<file path="config.mk">
export PLATFORM = asap7
export DESIGN_NAME = add_station_flat
export DESIGN_NICKNAME = d
export VERILOG_FILES = /design/src/rtl/add_station_if.sv /design/src/rtl/add_station.sv /design/src/flat_wrapper.sv
export SDC_FILE = /design/constraint.sdc
export NUM_CORES = 1
export LEC_CHECK = 0
export BUFFER_PORTS_ARGS = -buffer_cell BUFx2_ASAP7_75t_R
export CAP_MARGIN = 20
export CORE_MARGIN = 2.5
export CORE_UTILIZATION = 55
export CORNER = BC
export DETAILED_ROUTE_END_ITERATION = 6
export PLACE_DENSITY = 0.81
export SLEW_MARGIN = 25
export SYNTH_ARGS = -nofsm -noshare
export SYNTH_HDL_FRONTEND = slang
export SYNTH_SLANG_ARGS = --single-unit
</file>
<file path="constraint.sdc">
# times in ps, capacitances in fF
create_clock -name clk -period 475 [get_ports clk]
set_input_delay 95 -clock clk [delete_from_list [all_inputs] [get_ports clk]]
set_output_delay 95 -clock clk [all_outputs]
set_load 2 [all_outputs]
</file>
<file path="src/rtl/add_station_if.sv">
// Issue port, busy mask and common-data-bus signals of one add reservation station.
// master = issue unit / bus side, slave = the station itself.
interface add_station_if;
  logic       issue_valid;
  logic       issue_op;
  logic [8:0] issue_vj;
  logic [8:0] issue_vk;
  logic [2:0] issue_qj;
  logic [2:0] issue_qk;
  logic       issue_ready;
  logic [2:0] issue_tag;
  logic [2:0] add_full;
  logic       cdb_in_valid;
  logic [2:0] cdb_in_tag;
  logic [8:0] cdb_in_value;
  logic       cdb_out_valid;
  logic [2:0] cdb_out_tag;
  logic [8:0] cdb_out_value;
  logic       cdb_grant;

  modport master (
    output issue_valid, issue_op, issue_vj, issue_vk, issue_qj, issue_qk,
    output cdb_in_valid, cdb_in_tag, cdb_in_value, cdb_grant,
    input  issue_ready, issue_tag, add_full,
    input  cdb_out_valid, cdb_out_tag, cdb_out_value
  );

  modport slave (
    input  issue_valid, issue_op, issue_vj, issue_vk, issue_qj, issue_qk,
    input  cdb_in_valid, cdb_in_tag, cdb_in_value, cdb_grant,
    output issue_ready, issue_tag, add_full,
    output cdb_out_valid, cdb_out_tag, cdb_out_value
  );
endinterface

</file>
<file path="src/rtl/add_station.sv">
// Three-entry add/sub reservation station with one multi-cycle adder; result held on
// cdb_out until cdb_grant, issue accepted only when an entry is free (registered state).
module add_station #(
  parameter int ADD_LAT  = 2,
  parameter int TAG_BASE = 1
) (
  input logic          clk,
  input logic          rst,
  add_station_if.slave bus
);
  localparam logic [2:0] TAG0 = 3'(TAG_BASE);
  localparam logic [2:0] LAT  = 3'(ADD_LAT);

  typedef struct packed {
    logic [2:0] q;
    logic [8:0] v;
  } opnd_t;

  typedef struct packed {
    logic  busy;
    logic  disp;
    logic  op;
    opnd_t j;
    opnd_t k;
  } ent_t;

  typedef enum logic [1:0] {S_IDLE, S_EXEC, S_DONE} state_t;

  ent_t       ent [3];
  state_t     state;
  state_t     state_nxt;
  logic [2:0] cnt;
  logic [1:0] cur;
  logic [8:0] result;

  logic [1:0] free_idx;
  logic [1:0] rdy_idx;
  logic       any_free;
  logic       any_rdy;
  logic       own_bcast;
  logic [2:0] own_tag;
  logic       accept;
  logic       dispatch;
  logic       expire;
  opnd_t      iss_j;
  opnd_t      iss_k;
  opnd_t      wk_j [3];
  opnd_t      wk_k [3];

  // A pending operand picks up whichever bus currently carries its producer tag.
  function automatic opnd_t snoop(
    input opnd_t      o,
    input logic       iv,
    input logic [2:0] it,
    input logic [8:0] ival,
    input logic       ov,
    input logic [2:0] ot,
    input logic [8:0] oval
  );
    opnd_t r;
    r = o;
    if (o.q != 3'd0) begin
      if (iv && o.q == it) begin
        r.q = 3'd0;
        r.v = ival;
      end else if (ov && o.q == ot) begin
        r.q = 3'd0;
        r.v = oval;
      end
    end
    return r;
  endfunction

  always_comb begin
    free_idx = 2'd0;
    any_free = 1'b0;
    rdy_idx  = 2'd0;
    any_rdy  = 1'b0;
    for (int i = 2; i >= 0; i--) begin
      if (!ent[i].busy) begin
        free_idx = 2'(i);
        any_free = 1'b1;
      end
      if (ent[i].busy && !ent[i].disp && ent[i].j.q == 3'd0 && ent[i].k.q == 3'd0) begin
        rdy_idx = 2'(i);
        any_rdy = 1'b1;
      end
    end
  end

  assign own_tag   = TAG0 + {1'b0, cur};
  assign own_bcast = (state == S_DONE) && bus.cdb_grant;
  assign accept    = bus.issue_valid && any_free;
  assign dispatch  = (state == S_IDLE) && any_rdy;
  assign expire    = (state == S_EXEC) && (cnt == 3'd1);

  always_comb begin
    iss_j = snoop({bus.issue_qj, bus.issue_vj}, bus.cdb_in_valid, bus.cdb_in_tag,
                  bus.cdb_in_value, own_bcast, own_tag, result);
    iss_k = snoop({bus.issue_qk, bus.issue_vk}, bus.cdb_in_valid, bus.cdb_in_tag,
                  bus.cdb_in_value, own_bcast, own_tag, result);
    for (int i = 0; i < 3; i++) begin
      wk_j[i] = snoop(ent[i].j, bus.cdb_in_valid, bus.cdb_in_tag, bus.cdb_in_value,
                      own_bcast, own_tag, result);
      wk_k[i] = snoop(ent[i].k, bus.cdb_in_valid, bus.cdb_in_tag, bus.cdb_in_value,
                      own_bcast, own_tag, result);
    end
  end

  // Freeing (grant) and allocation never hit the same entry: allocation uses registered busy.
  always_ff @(posedge clk or posedge rst) begin
    if (rst) begin
      for (int i = 0; i < 3; i++) ent[i] <= '0;
    end else begin
      for (int i = 0; i < 3; i++) begin
        ent[i].j <= wk_j[i];
        ent[i].k <= wk_k[i];
        if (dispatch && rdy_idx == 2'(i)) ent[i].disp <= 1'b1;
        if (own_bcast && cur == 2'(i)) begin
          ent[i].busy <= 1'b0;
          ent[i].disp <= 1'b0;
        end
        if (accept && free_idx == 2'(i)) begin
          ent[i].busy <= 1'b1;
          ent[i].disp <= 1'b0;
          ent[i].op   <= bus.issue_op;
          ent[i].j    <= iss_j;
          ent[i].k    <= iss_k;
        end
      end
    end
  end

  always_ff @(posedge clk or posedge rst) begin
    if (rst) state <= S_IDLE;
    else     state <= state_nxt;
  end

  always_comb begin
    state_nxt = state;
    case (state)
      S_IDLE:  if (any_rdy) state_nxt = S_EXEC;
      S_EXEC:  if (cnt == 3'd1) state_nxt = S_DONE;
      S_DONE:  if (bus.cdb_grant) state_nxt = S_IDLE;
      default: state_nxt = S_IDLE;
    endcase
  end

  always_ff @(posedge clk or posedge rst) begin
    if (rst) begin
      cnt    <= 3'd0;
      cur    <= 2'd0;
      result <= 9'd0;
    end else begin
      if (dispatch) begin
        cur <= rdy_idx;
        cnt <= LAT;
      end else if (state == S_EXEC) begin
        cnt <= cnt - 3'd1;
      end
      if (expire) begin
        result <= ent[cur].op ? (ent[cur].j.v - ent[cur].k.v) : (ent[cur].j.v + ent[cur].k.v);
      end
    end
  end

  always_comb begin
    bus.cdb_out_valid = 1'b0;
    bus.cdb_out_tag   = 3'd0;
    bus.cdb_out_value = 9'd0;
    if (state == S_DONE) begin
      bus.cdb_out_valid = 1'b1;
      bus.cdb_out_tag   = own_tag;
      bus.cdb_out_value = result;
    end
  end

  assign bus.issue_ready = any_free;
  assign bus.issue_tag   = any_free ? (TAG0 + {1'b0, free_idx}) : TAG0;
  assign bus.add_full    = {ent[2].busy, ent[1].busy, ent[0].busy};
endmodule

</file>
<file path="src/flat_wrapper.sv">
// flat-port wrapper written by rule: the top's interface ports become plain ports
module add_station_flat 
#(
  parameter int ADD_LAT  = 2,
  parameter int TAG_BASE = 1
)
  (clk, rst, bus_issue_valid, bus_issue_op, bus_issue_vj, bus_issue_vk, bus_issue_qj, bus_issue_qk, bus_cdb_in_valid, bus_cdb_in_tag, bus_cdb_in_value, bus_cdb_grant, bus_issue_ready, bus_issue_tag, bus_add_full, bus_cdb_out_valid, bus_cdb_out_tag, bus_cdb_out_value);
  add_station_if bus_i ();
  input logic clk;
  input logic rst;
  input wire logic [$bits(bus_i.issue_valid)-1:0] bus_issue_valid;
  input wire logic [$bits(bus_i.issue_op)-1:0] bus_issue_op;
  input wire logic [$bits(bus_i.issue_vj)-1:0] bus_issue_vj;
  input wire logic [$bits(bus_i.issue_vk)-1:0] bus_issue_vk;
  input wire logic [$bits(bus_i.issue_qj)-1:0] bus_issue_qj;
  input wire logic [$bits(bus_i.issue_qk)-1:0] bus_issue_qk;
  input wire logic [$bits(bus_i.cdb_in_valid)-1:0] bus_cdb_in_valid;
  input wire logic [$bits(bus_i.cdb_in_tag)-1:0] bus_cdb_in_tag;
  input wire logic [$bits(bus_i.cdb_in_value)-1:0] bus_cdb_in_value;
  input wire logic [$bits(bus_i.cdb_grant)-1:0] bus_cdb_grant;
  output wire logic [$bits(bus_i.issue_ready)-1:0] bus_issue_ready;
  output wire logic [$bits(bus_i.issue_tag)-1:0] bus_issue_tag;
  output wire logic [$bits(bus_i.add_full)-1:0] bus_add_full;
  output wire logic [$bits(bus_i.cdb_out_valid)-1:0] bus_cdb_out_valid;
  output wire logic [$bits(bus_i.cdb_out_tag)-1:0] bus_cdb_out_tag;
  output wire logic [$bits(bus_i.cdb_out_value)-1:0] bus_cdb_out_value;
  assign bus_i.issue_valid = bus_issue_valid;
  assign bus_i.issue_op = bus_issue_op;
  assign bus_i.issue_vj = bus_issue_vj;
  assign bus_i.issue_vk = bus_issue_vk;
  assign bus_i.issue_qj = bus_issue_qj;
  assign bus_i.issue_qk = bus_issue_qk;
  assign bus_i.cdb_in_valid = bus_cdb_in_valid;
  assign bus_i.cdb_in_tag = bus_cdb_in_tag;
  assign bus_i.cdb_in_value = bus_cdb_in_value;
  assign bus_i.cdb_grant = bus_cdb_grant;
  assign bus_issue_ready = bus_i.issue_ready;
  assign bus_issue_tag = bus_i.issue_tag;
  assign bus_add_full = bus_i.add_full;
  assign bus_cdb_out_valid = bus_i.cdb_out_valid;
  assign bus_cdb_out_tag = bus_i.cdb_out_tag;
  assign bus_cdb_out_value = bus_i.cdb_out_value;
  add_station #(.ADD_LAT(ADD_LAT), .TAG_BASE(TAG_BASE)) u_core (.clk(clk), .rst(rst), .bus(bus_i));
endmodule
</file>
== After elaboration in Yosys (flattened, before gate mapping) ==
Index checks and enable logic that the tools add are counted.

* Register bits after elaboration: 97
* Output and inout port bits: 20

* $add $sub $neg: 5
* Bitwise operators: 1
* Magnitude comparators: 1
* Reductions and logical operators: 85
* Equality and inequality tests: 28
* Muxes and demuxes: 59

{| class="wikitable"
|+ Operator list
! operator !! number
|-
| $mux W12 || 24
|-
| $mux W27 || 3
|-
| $bmux W27 S2 || 1
|-
| $reduce_bool A3 Y1 || 17
|-
| $mux W25 || 2
|-
| $eq A3 B3 Y1 || 16
|-
| $logic_and A1 B1 Y1 || 38
|-
| $mux W2 || 12
|-
| $reduce_bool A2 Y1 || 10
|-
| $logic_not A3 Y1 || 6
|-
| $mux W9 || 2
|-
| $mux W3 || 4
|-
| $reduce_and A2 Y1 || 6
|-
| $mux W1 || 10
|-
| $add A9 B9 Y9 || 1
|-
| $sub A9 B9 Y9 || 1
|-
| $eq A2 B1 Y1 const B || 4
|-
| $eq A2 B2 Y1 const B || 4
|-
| $logic_not A2 Y1 || 4
|-
| $add A1 B2 Y3 const A || 2
|-
| $pmux W2 S3 || 1
|-
| $ne A2 B1 Y1 const B || 2
|-
| $eq A3 B1 Y1 const B || 1
|-
| $ge A3 B3 Y1 const B || 1
|-
| other kinds (5) || 7
|}

== Depth between registers and ports, before layout ==
Gate-level depths: netlist (run 1).

* Depth in word-level cells: 12
* Gate-level depth with buffers: 18

== Worst setup path after synthesis (run 1) ==
OpenSTA, ideal clock, no wires.

* Path kind: reg-to-reg
* Start: register u_core.cur[1]
* End: register u_core.result[8]
* Setup time: 5.9 ps
* Required time: 469.1 ps
* Period minus slack after synthesis: 396.8 ps
* Path buffers: 4
* Slack: 78.2 ps
* Stages on the path, launching flop included: 18
* Arrival: 390.9 ps
* Path through: DFFASRHQNx1 -> BUFx6f -> BUFx3 -> BUFx2 -> BUFx2 -> AND2x2 -> AO21x1 -> OA22x2 -> AND2x2 -> FAx1 -> AND4x1 -> OR4x1 -> MAJx2 -> MAJx2 -> OA211x2 -> AND5x1 -> NOR2x1 -> OA211x2

* Word-level cells in the longest chain between the ends: 6
* Elaborated cells between the ends (all ways): 7
* Those cells by class: 2 x add/sub; 4 x mux; 1 x bitwise

{| class="wikitable"
|+ RTL lines
! what !! RTL line !! RTL
|-
| start, declared || add_station.sv:33 || <nowiki>logic [1:0] cur;</nowiki>
|-
| start signal, assigned || add_station.sv:156 || <nowiki>cur <= rdy_idx;</nowiki>
|-
| $not A2 Y3 (implied by the code) * || add_station.sv:162 || <nowiki>result <= ent[cur].op ? (ent[cur].j.v - ent[cur].k.v) : (ent[cur].j.v + ent[cur].k.v);</nowiki>
|-
| $bmux W27 S2 * || add_station.sv:162 ||
|-
| $mux W25 (implied by the code) * (2 in series) || add_station.sv:162 ||
|-
| $add A9 B9 Y9 / $sub A9 B9 Y9 (equally long branches) || add_station.sv:162 ||
|-
| $mux W9 * || add_station.sv:162 ||
|-
| end signal, assigned || add_station.sv:162 ||
|-
| end, declared || add_station.sv:34 || <nowiki>logic [8:0] result;</nowiki>
|}

Every way passes the cells marked *; elsewhere a longest branch is shown, timed or not. The select of a mux whose other input is x is not followed.
A chain may end at the register's enable or synchronous reset.

== Final worst setup path (run 1) ==
Ends and elaborated chain as after synthesis.

==> reports/results.tsv, run 1 <==
metric	value	unit
Synth Register Bits	97	
Max stage delay on crit path	55	ps
vias in the first global route	8373	
dpl hpwl	2.25	mm
Post-Place Setup Slack	84.0	ps
Clock power frac	0.082	
Clock Sinks	97	
CTS HTree Levels	3	
ANT cells	0	
Cells after Synth	897	
first-pass GRT wire length	4.64	mm
CP max FO	40	
Max Slew Vio Count	0	
Power Density	19700	nW/um^2
Core ar.	208	sq um
Lkg Pwr	68.1	nW
Setup crit start kind	register	
synth unique cells	44	
PostCTS Resize Cnt	0	
crit path time final	395	ps
Tightest Pin Transition	209	ps
Setup crit end kind	register	
Fmax achieved	2.53	GHz
DRC viols	0	
crit-path cells	BUFx3 -> NAND2x1 -> OA211x2 -> OR2x2 -> XNOR2x2 -> FAx1 -> AND4x1 -> OR4x1 -> MAJx2 -> MAJx2 -> OA211x2 -> AND5x1 -> NOR2x1 -> OA211x2	
most frequent CP cell	OA211x2	
status	finished clean	
setup bufs post-CTS	0	
Sequential Power Share	0.275	
worst-case clock buffer depth	2	
vias per inst	8.58	
cts hold-fix bufs	0	
grt M4 use	0.0240	
Antenna Violating Nets Remaining	0	
WS Path Type	register to register	
max-capacitance violation count	0	
Setup WS post-layout	80.0	ps
first-pass detailed-route iteration total	4	
post-synthesis sequential area ratio	0.315	
GRT Overall Usage	0.0938	
setup TNS	0	ps
skew final	5.94	ps
final hold vios	0	
clock latency at the later pin of the worst-skew pair	53	ps
share of cells above drive strength 1	0.311	
GRT M2 Usage	0.206	
GRT busiest layer	M2	
WP data arrival	442	ps
clock root buffer	BUFx4	
maximum vdd drop	0.00836	V
final setup vio count	0	
I/O Buffers	60	
ys async rst share	1.00	
nets@finish	1042	
width of the die	19.6	microns
Syn Area/Cell	0.130	sq um
largest net degree at the start of global routing	98	
Combinational Power Share	0.643	
chip height	19.6	microns
TritonCTS clock tree	built	
wire length per cell	2.77	microns
WP data required	522	ps
Simple-Gate Fraction of Synth Area	0.193	
initial drt markers	398	
I/O pins	62	
layout overhead on the synthesized area	7.33	%
routability congestion estimate	0.590	
Ys Warns	1	
slowest stage cell, crit path	DFFASRHQNx1	
FP Rows	53	
Vias	9512	
post-synthesis compound-gate area fraction	0.323	
DRT Wirelength	3.07	mm
internal power	1.46	mW
hold depth	1	
Hold Path Class	register to register	
CTS Buf Count	9	
prevailing post-synth register cell	DFFASRHQNx1	
reg2reg path depth	14	
post-synthesis cell area	117	sq um
xor/xnor share of the synthesized area	0.0714	
Slew HR	0.347	
RSZ-0062 raised after global routing	no	
die area	383	sq um
adder-cell area share of the yosys netlist	0.00912	
Sw Ratio	0.409	
main combinational cell family by area after synthesis	compound AO/OA/AOI/OAI gates	
Psw	1.01	mW
Overflow after GRT	0	
initial core utilization	0.562	
final period utilization	0.832	
GR Util M3	0.198	
register clock-pin slew on the reported worst setup and hold paths	23	ps
## kinds of logic after synthesis
logic type / after synthesis
xor gates and xnor gates: 52
DFF: 97
other: 2
adders and majority gates: 7
AOI/OAI and AO/OA: 323
and+or+nand+nor: 251
buffers and inverters: 165
## through the flow
stage | util | instances | power (mW) | instance area, sq um | hold WS (ps)
floorplan | - | 993 | 2.11 | 121 | 41.7
global placement | 0.593 | 1093 | 2.24 | 123 | 43.3
detailed placement | 0.593 | 1093 | 2.26 | 123 | 43.6
global route | 0.603 | 1109 | 2.54 | 125 | 45.4
finish | 0.603 | 1109 | 2.47 | 125 | 44.2
CTS | 0.603 | 1109 | 2.45 | 125 | 44.3
## registers in the layout, indices dropped and copies added, names as in the netlist
name	count
u_core.bus.add_full	3
u_core.cnt	3
u_core.cur	2
u_core.ent	78
u_core.result	9
u_core.state	2
## synth_stat cells (all sizes together) (18+ instances only)
cell type | count | area [sq um]
NAND2 | 109 | 9.54
DFFASRHQN | 97 | 36.8
INV | 84 | 3.67
BUF | 81 | 6.59
AO21 | 64 | 5.60
OA211 | 63 | 7.35
AND3 | 44 | 3.86
OA21 | 43 | 4.39
OAI21 | 42 | 4.90
AND2 | 36 | 3.15
AO221 | 36 | 5.25
XNOR2 | 32 | 5.13
XOR2 | 20 | 3.21
AO22 | 18 | 2.36
AOI22 | 18 | 2.62
## power by group through the flow
stage | logic, mW | registers [mW] | clock network (mW)
global route | 1.64 | 0.686 | 0.211
floorplan | 1.48 | 0.633 | 0
finish | 1.59 | 0.681 | 0.202
detailed placement | 1.57 | 0.684 | 0
CTS | 1.58 | 0.677 | 0.202
global placement | 1.56 | 0.684 | 0
## routing by layer
layer	routed length (microns)	up-vias
M3	1540	956
M7	0	-
M5	120	0
M1	-	3293
M4	474	98
M6	0	0
M2	940	5165
## placed cells by master (no fill, tap or decap), drive strengths merged
| master | n |
|---|---|
| BUF | 86 |
| AOI221 | 1 |
| OAI22 | 5 |
| TIEHI | 97 |
| AO221 | 36 |
| DFFASRHQN | 97 |
| AO21 | 64 |
| OR3 | 14 |
| AND3 | 44 |
| NOR2 | 12 |
| NAND2 | 109 |
| AND4 | 11 |
| AND5 | 1 |
| OR4 | 16 |
| OA21 | 43 |
| FA | 2 |
| OR5 | 1 |
| AOI22 | 18 |
| INV | 88 |
| CKINVDC | 1 |
| OR2 | 7 |
| OA22 | 7 |
| OAI21 | 42 |
| OA211 | 63 |
| TIELO | 1 |
| AO22 | 18 |
| AOI21 | 7 |
| MAJ | 5 |
| OA31 | 1 |
| AND2 | 36 |
| XNOR2 | 32 |
| AO32 | 16 |
| AOI211 | 2 |
| XOR2 | 20 |
## cell type report
type                            instances  area (sq um)
Clock buffer                           11          1.39
Timing Repair Buffer                   75          5.74
Tie cell                               98          4.29
Inverter                               84          3.69
Clock inverter                          5         0.714
Tap cell                              106          3.09
Sequential cell                        97          36.8
Multi-Input combinational cell        633          69.6
Fill cell                            1177          82.6
## worst max-delay path, delay by kind of cell (launching register included)
family          cells  cell delay [ps]
simple gates        6              118
fa+ha+maj           3               74
compound gates      3               70
flops               1               55
buf+inv             1               46
xor+xnor            1               27
## final timing paths
| kind | startpoint | endpoint | slack (ps) |
|---|---|---|---|
| worst min-delay path | u_core.ent[25]$_DFFE_PP0P_ | u_core.ent[25]$_DFFE_PP0P_ | 44 |
| min in group asynchronous | rst | u_core.ent[38]$_DFFE_PP0P_ | 63 |
| max in group asynchronous | rst | u_core.ent[14]$_DFFE_PP0P_ | 355 |
| worst max-delay path | u_core.cur[1]$_DFFE_PP0P_ | u_core.result[8]$_DFFE_PP0P_ | 80 |
| worst min register to register | u_core.ent[25]$_DFFE_PP0P_ | u_core.ent[25]$_DFFE_PP0P_ | 44 |
| worst max register to register | u_core.cur[1]$_DFFE_PP0P_ | u_core.result[8]$_DFFE_PP0P_ | 80 |
No activity file was read; power rests on OpenSTA's default activity.
==> inputs of run 2 (changes only) <==
Settings changed: PLACE_DENSITY 0.81 to 0.83.
Clock period 475 ps to 360 ps, I/O delays scaled along.
==> run 2 against run 1 <==
Fmax is 11% higher. Register-to-register slack got worse by 76 ps. Worst hold slack worse by 17 ps. Count of clock-buffer cells in the layout rose by 1. Clock power rose by 29%. Die area stayed put. Combinational power is 35% higher. Sequential share of layout area shrank 0.59 points. Final cell count rose by 2.4%. Critical endpoint unchanged.
==> reports/results.tsv, run 2 (same netlist as run 1, synthesis figures left out) <==
metric	value	unit	change
WP data arrival	394	ps	-48 ps
wire length per cell	2.77	microns	-0.12%
Hold Path Class	input port to register		
width of the die	19.6	microns	unchanged
chip height	19.6	microns	unchanged
share of cells above drive strength 1	0.331		+0.0200
first-pass GRT wire length	4.65	mm	+0.32%
status	finished clean		
WL M2	868	microns	-7.7%
M4 WL	581	microns	+23%
Overflow after GRT	0		unchanged
Clock Sinks	97		unchanged
die area	383	sq um	unchanged
sum of buffers and inverters on the critical path	2		+1
initial drt markers	365		-8.3%
dpl hpwl	2.33	mm	+3.3%
Max stage delay on crit path	51	ps	-4 ps
nets@finish	1069		+2.6%
Core ar.	208	sq um	unchanged
RSZ-0062 raised after global routing	yes		
Setup crit end kind	register		
clock root buffer	BUFx4		
layout overhead on the synthesized area	9.54	%	
CTS HTree Levels	3		unchanged
M3 wire len	1.56	mm	+1.8%
maximum vdd drop	0.0107	V	+28%
vias in the first global route	8200		-2.1%
fin util	0.615		+0.0124
worst hold slack	27.2	ps	-17.0 ps
final setup vio count	0		unchanged
CP max FO	6		-85%
internal power	1.97	mW	+35%
Tightest Pin Transition	171	ps	-38.5 ps
TritonCTS clock tree	built		
Top reg by flops	u_core.ent		
Max Slew Vio Count	0		unchanged
most frequent CP cell	OA211x2		
reg2reg path depth	16		+2
GRT Overall Usage	0.0953		+0.00148
crit path time final	356	ps	-38.9 ps
first-pass detailed-route iteration total	4		unchanged
largest net degree at the start of global routing	46		-53%
biggest regs	u_core.ent: 78 flops, u_core.result: 9 flops		
Sequential Power Share	0.274		about the same
Slew HR	0.467		+0.120
register clock-pin slew on the reported worst setup and hold paths	23	ps	about the same
vias per inst	8.42		-1.8%
routability congestion estimate	0.611		+3.7%
commonest non-fill, non-tap cell in the layout	NAND2x1		
max FFs per register	78		unchanged
slowest stage cell, crit path	DFFASRHQNx1		
WP data required	398	ps	-124 ps
Setup crit start kind	register		
clock latency at the later pin of the worst-skew pair	52	ps	about the same
I/O pins	62		unchanged
Lkg Pwr	71.8	nW	+5.5%
Psw	1.34	mW	+32%
CTS Buf Count	9		unchanged
hold depth	2		+1
DRC viols	0		unchanged
WS Path Type	register to register		
cts hold-fix bufs	0		unchanged
FP Rows	53		unchanged
skew final	4.27	ps	-1.67 ps
final period utilization	0.989		+0.157
ANT cells	0		unchanged
initial core utilization	0.562		unchanged
Vias	9568		+0.59%
Fmax achieved	2.81	GHz	+11%
DRT Wirelength	3.14	mm	+2.3%
final hold vios	0		unchanged
max-capacitance violation count	0		unchanged
Combinational Power Share	0.648		+0.005
highest-count cells in the layout ignoring fill and taps	NAND2x1, DFFASRHQNx1, TIEHIx1, INVx1, AO21x1		
Design Power	3.31	mW	+34%
Power Density	25900	nW/um^2	+31%
Sw Ratio	0.404		-0.00489
Antenna Violating Nets Remaining	0		unchanged
Clock power frac	0.079		-0.003
I/O Buffers	60		unchanged
worst-case clock buffer depth	2		unchanged
crit-path cells	BUFx6f -> NAND2x2 -> OA211x2 -> OR2x2 -> NAND2x1 -> XNOR2x2 -> FAx1 -> INVx1 -> AOI221x1 -> OR4x1 -> MAJx2 -> MAJx2 -> OA211x2 -> AND5x1 -> NOR2x1 -> OA211x2		
CP top delay family	simple AND/OR/NAND/NOR gates		
cell count along the critical path	16		+2
-- run 2: cell type report --
type	count	area, sq um
Clock buffer	12	1.46
Clock inverter	4	0.379
Fill cell	1078	80.0
Inverter	84	3.70
Multi-Input combinational cell	633	69.8
Sequential cell	97	36.8
Tap cell	106	3.09
Tie cell	98	4.29
Timing Repair Buffer	102	8.40
-- run 2: per-stage QoR --
stage                     instances  worst slack (ps)  setup TNS (ps)  cell area [sq um]
after global routing           1136             -3.58           -5.93                128
after global placement         1117              4.70               0                126
final                          1136              3.92               0                128
after floorplan                 993             -4.26           -4.26                122
after detailed placement       1117             0.922               0                126
after CTS                      1134              4.80               0                128
-- run 2: final timing paths --
path	from	slack (ps)	end
hold / removal	bus_cdb_grant	27	u_core.state[1]$_DFFE_PP0P_
setup reg to reg	u_core.cur[1]$_DFFE_PP0P_	4	u_core.result[8]$_DFFE_PP0P_
max in group asynchronous	rst	219	u_core.result[0]$_DFFE_PP0P_
min in group asynchronous	rst	47	u_core.ent[11]$_DFFE_PP0P_
setup / recovery	u_core.cur[1]$_DFFE_PP0P_	4	u_core.result[8]$_DFFE_PP0P_
hold reg to reg	u_core.ent[25]$_DFFE_PP0P_	45	u_core.ent[25]$_DFFE_PP0P_
-- run 2: routing by layer --
metal  vias up  track usage  part of all wire
M2        5064        0.207              0.28
M7           -            0                 0
M4         111       0.0317              0.18
M1        3347            -                 -
M6           0            0            0.0022
M3        1042        0.199              0.50
M5           4       0.0242             0.038
-- run 2: power by group through the flow --
| stage | clock, mW | combinational, mW | sequential, mW |
|---|---|---|---|
| 2_1_floorplan | 0 | 1.96 | 0.835 |
| 3_3_place_gp | 0 | 2.08 | 0.910 |
| 3_5_place_dp | 0 | 2.10 | 0.911 |
| 4_1_cts | 0.259 | 2.11 | 0.899 |
| 5_1_grt | 0.272 | 2.22 | 0.913 |
| 6_report | 0.260 | 2.14 | 0.905 |
-- run 2: worst reg2reg max path, stage delays in order (launching register included) --
cell         delay [ps]
DFFASRHQNx1          51
BUFx6f               19
NAND2x2               7
OA211x2              28
OR2x2                19
NAND2x1               9
XNOR2x2              23
FAx1                 21
INVx1                12
AOI221x1             12
OR4x1                30
MAJx2                22
MAJx2                22
OA211x2              24
AND5x1               18
NOR2x1                7
OA211x2              20
-- run 2: what timing repair did --
action,4_1_cts,5_1_grt
setup buffers,1,2
endpoints found under the setup margin,1,2
pin swaps,0,14
resized for setup,0,2
==> inputs of run 3 (changes only) <==
Settings changed: CORE_UTILIZATION 55 to 45, PLACE_DENSITY 0.83 to 0.69.
Clock period 360 ps to 440 ps, I/O delays scaled along.
==> run 3 against run 2 <==
Total power is 19% lower. Combinational power is 21% lower. Routed wire length is 1.5% higher. Worst hold slack better by 15 ps. Register-to-register slack better by 40 ps. Non-clock buffer count is 22 lower. Sequential power is 18% lower. Largest cell class unchanged. Largest power group unchanged.
==> reports/results.tsv, run 3 (same netlist as run 1, synthesis figures left out) <==
metric	value	unit	change
status	finished clean		
Overflow after GRT	0		unchanged
chip height	21.1	microns	+7.9%
Top reg by flops	u_core.ent		
GRT Overall Usage	0.0827		-0.0126
RSZ-0062 raised after global routing	no		
final hold vios	0		unchanged
commonest non-fill, non-tap cell in the layout	NAND2x1		
Fmax achieved	2.53	GHz	-10%
TritonCTS clock tree	built		
final std cells w/o fill	1124		-1.1%
cts hold-fix bufs	0		unchanged
DRT Wirelength	3.19	mm	+1.5%
wire length per cell	2.84	microns	+2.5%
CTS HTree Levels	3		unchanged
Max Slew Vio Count	0		unchanged
width of the die	21.1	microns	+7.9%
initial drt markers	341		-6.6%
Setup WS post-layout	44.2	ps	+40.3 ps
max FFs per register	78		unchanged
area of the multi-input gates	69.6	sq um	-0.25%
Setup crit start kind	register		
highest-count cells in the layout ignoring fill and taps	NAND2x1, DFFASRHQNx1, TIEHIx1, INVx1, AO21x1		
FP Rows	58		+9.4%
dpl hpwl	2.33	mm	+0.27%
Lkg Pwr	68.9	nW	-4.0%
share of cells above drive strength 1	0.314		-0.0166
I/O pins	62		unchanged
DRC viols	0		unchanged
M4 WL	381	microns	-34%
clock root buffer	BUFx4		
slowest stage cell, crit path	DFFASRHQNx1		
crit path time final	396	ps	+39.7 ps
CTS Buf Count	9		unchanged
Antenna Violating Nets Remaining	0		unchanged
WP data required	477	ps	+79 ps
CP top delay family	simple AND/OR/NAND/NOR gates		
clock latency at the later pin of the worst-skew pair	51	ps	about the same
final period utilization	0.900		-0.0896
Post-Place Setup Slack	48.7	ps	+47.8 ps
Vias	9501		-0.70%
R2R setup slack	44	ps	+40 ps
ANT cells	0		unchanged
Tightest Pin Transition	219	ps	+48.4 ps
final setup vio count	0		unchanged
worst hold slack	42.3	ps	+15.1 ps
WP data arrival	433	ps	+38 ps
Setup crit end kind	register		
biggest regs	u_core.ent: 78 flops, u_core.result: 9 flops		
CP max FO	12		+6
M3 wire len	1.63	mm	+4.3%
fin util	0.502		-0.114
placed cell count	1108		-0.81%
vias in the first global route	7967		-2.8%
die area	446	sq um	+16%
WL M2	1.08	mm	+24%
layout overhead on the synthesized area	7.92	%	
Filler cells	1385		+28%
Power Density	21200	nW/um^2	-18%
maximum vdd drop	0.0135	V	+26%
setup TNS	0	ps	unchanged
Slew HR	0.316		-0.151
sum of buffers and inverters on the critical path	2		unchanged
routability congestion estimate	0.591		-3.3%
setup bufs post-CTS	0		-1
skew final	4.45	ps	+0.174 ps
first-pass GRT wire length	4.69	mm	+0.80%
largest net degree at the start of global routing	98		+110%
crit-path cells	INVx1 -> AND3x1 -> OR2x2 -> NAND2x1 -> XNOR2x2 -> FAx1 -> INVx1 -> AOI221x1 -> OR4x1 -> MAJx2 -> MAJx2 -> OA211x2 -> AND5x1 -> NOR2x1 -> OA211x2		
max-capacitance violation count	0		unchanged
nets@finish	1047		-2.1%
WS Path Type	register to register		
PostCTS Resize Cnt	0		unchanged
Core ar.	251	sq um	+21%
I/O Buffers	60		unchanged
Max stage delay on crit path	59	ps	+8 ps
Clock Sinks	97		unchanged
initial core utilization	0.465		-0.0968
Sequential cell area	36.8	sq um	unchanged
Hold Path Class	input port to register		
vias per inst	8.45		+0.36%
worst-case clock buffer depth	2		unchanged
register clock-pin slew on the reported worst setup and hold paths	25	ps	+2 ps
first-pass detailed-route iteration total	4		unchanged
[run 3: cell count changes in the layout (fill, tap and decap cells not counted), sizes merged]
cell / delta
BUF: -20
INV: -2
[run 3: per-layer routing]
| metal | vias to the layer above | GRT usage | part of all wire |
|---|---|---|---|
| M7 | - | 0 | 0 |
| M6 | 0 | 0 | 0 |
| M5 | 2 | 0.0201 | 0.031 |
| M4 | 85 | 0.0178 | 0.12 |
| M3 | 820 | 0.175 | 0.51 |
| M2 | 5291 | 0.187 | 0.34 |
| M1 | 3303 | - | - |
[run 3: path summary, 6_finish.rpt]
path | end | cells after the start | start
setup / recovery | u_core.result[8]$_DFFE_PP0P_ | 15 | u_core.cur[0]$_DFFE_PP0P_
hold / removal | u_core.state[1]$_DFFE_PP0P_ | 2 | bus_cdb_grant
setup reg to reg | u_core.result[8]$_DFFE_PP0P_ | 15 | u_core.cur[0]$_DFFE_PP0P_
hold reg to reg | u_core.ent[25]$_DFFE_PP0P_ | 1 | u_core.ent[25]$_DFFE_PP0P_
max in group asynchronous | u_core.ent[72]$_DFFE_PP0P_ | 3 | rst
min in group asynchronous | u_core.ent[65]$_DFFE_PP0P_ | 3 | rst
[run 3: power breakdown]
group	leakage (nW)	total, mW	internal (mW)	switching (mW)
clock	1.64	0.229	0.106	0.122
combinational	55.8	1.70	0.934	0.764
sequential	11.4	0.742	0.556	0.187
total	68.9	2.67	1.60	1.07
[run 3: area by class of cell]
type,count,share of cell area
sequential,97,0.292
clock buffer,14,0.0143
tie,98,0.0340
multi-input combinational,633,0.553
timing repair buffer,80,0.0495
clock inverter,2,0.00150
inverter,84,0.0293
tap,116,0.0268
[run 3: through the flow]
stage | instance area (sq um) | power, mW
after floorplan | 121 | 2.28
after global placement | 124 | 2.43
after detailed placement | 124 | 2.44
after CTS | 126 | 2.66
after global routing | 126 | 2.75
final | 126 | 2.67
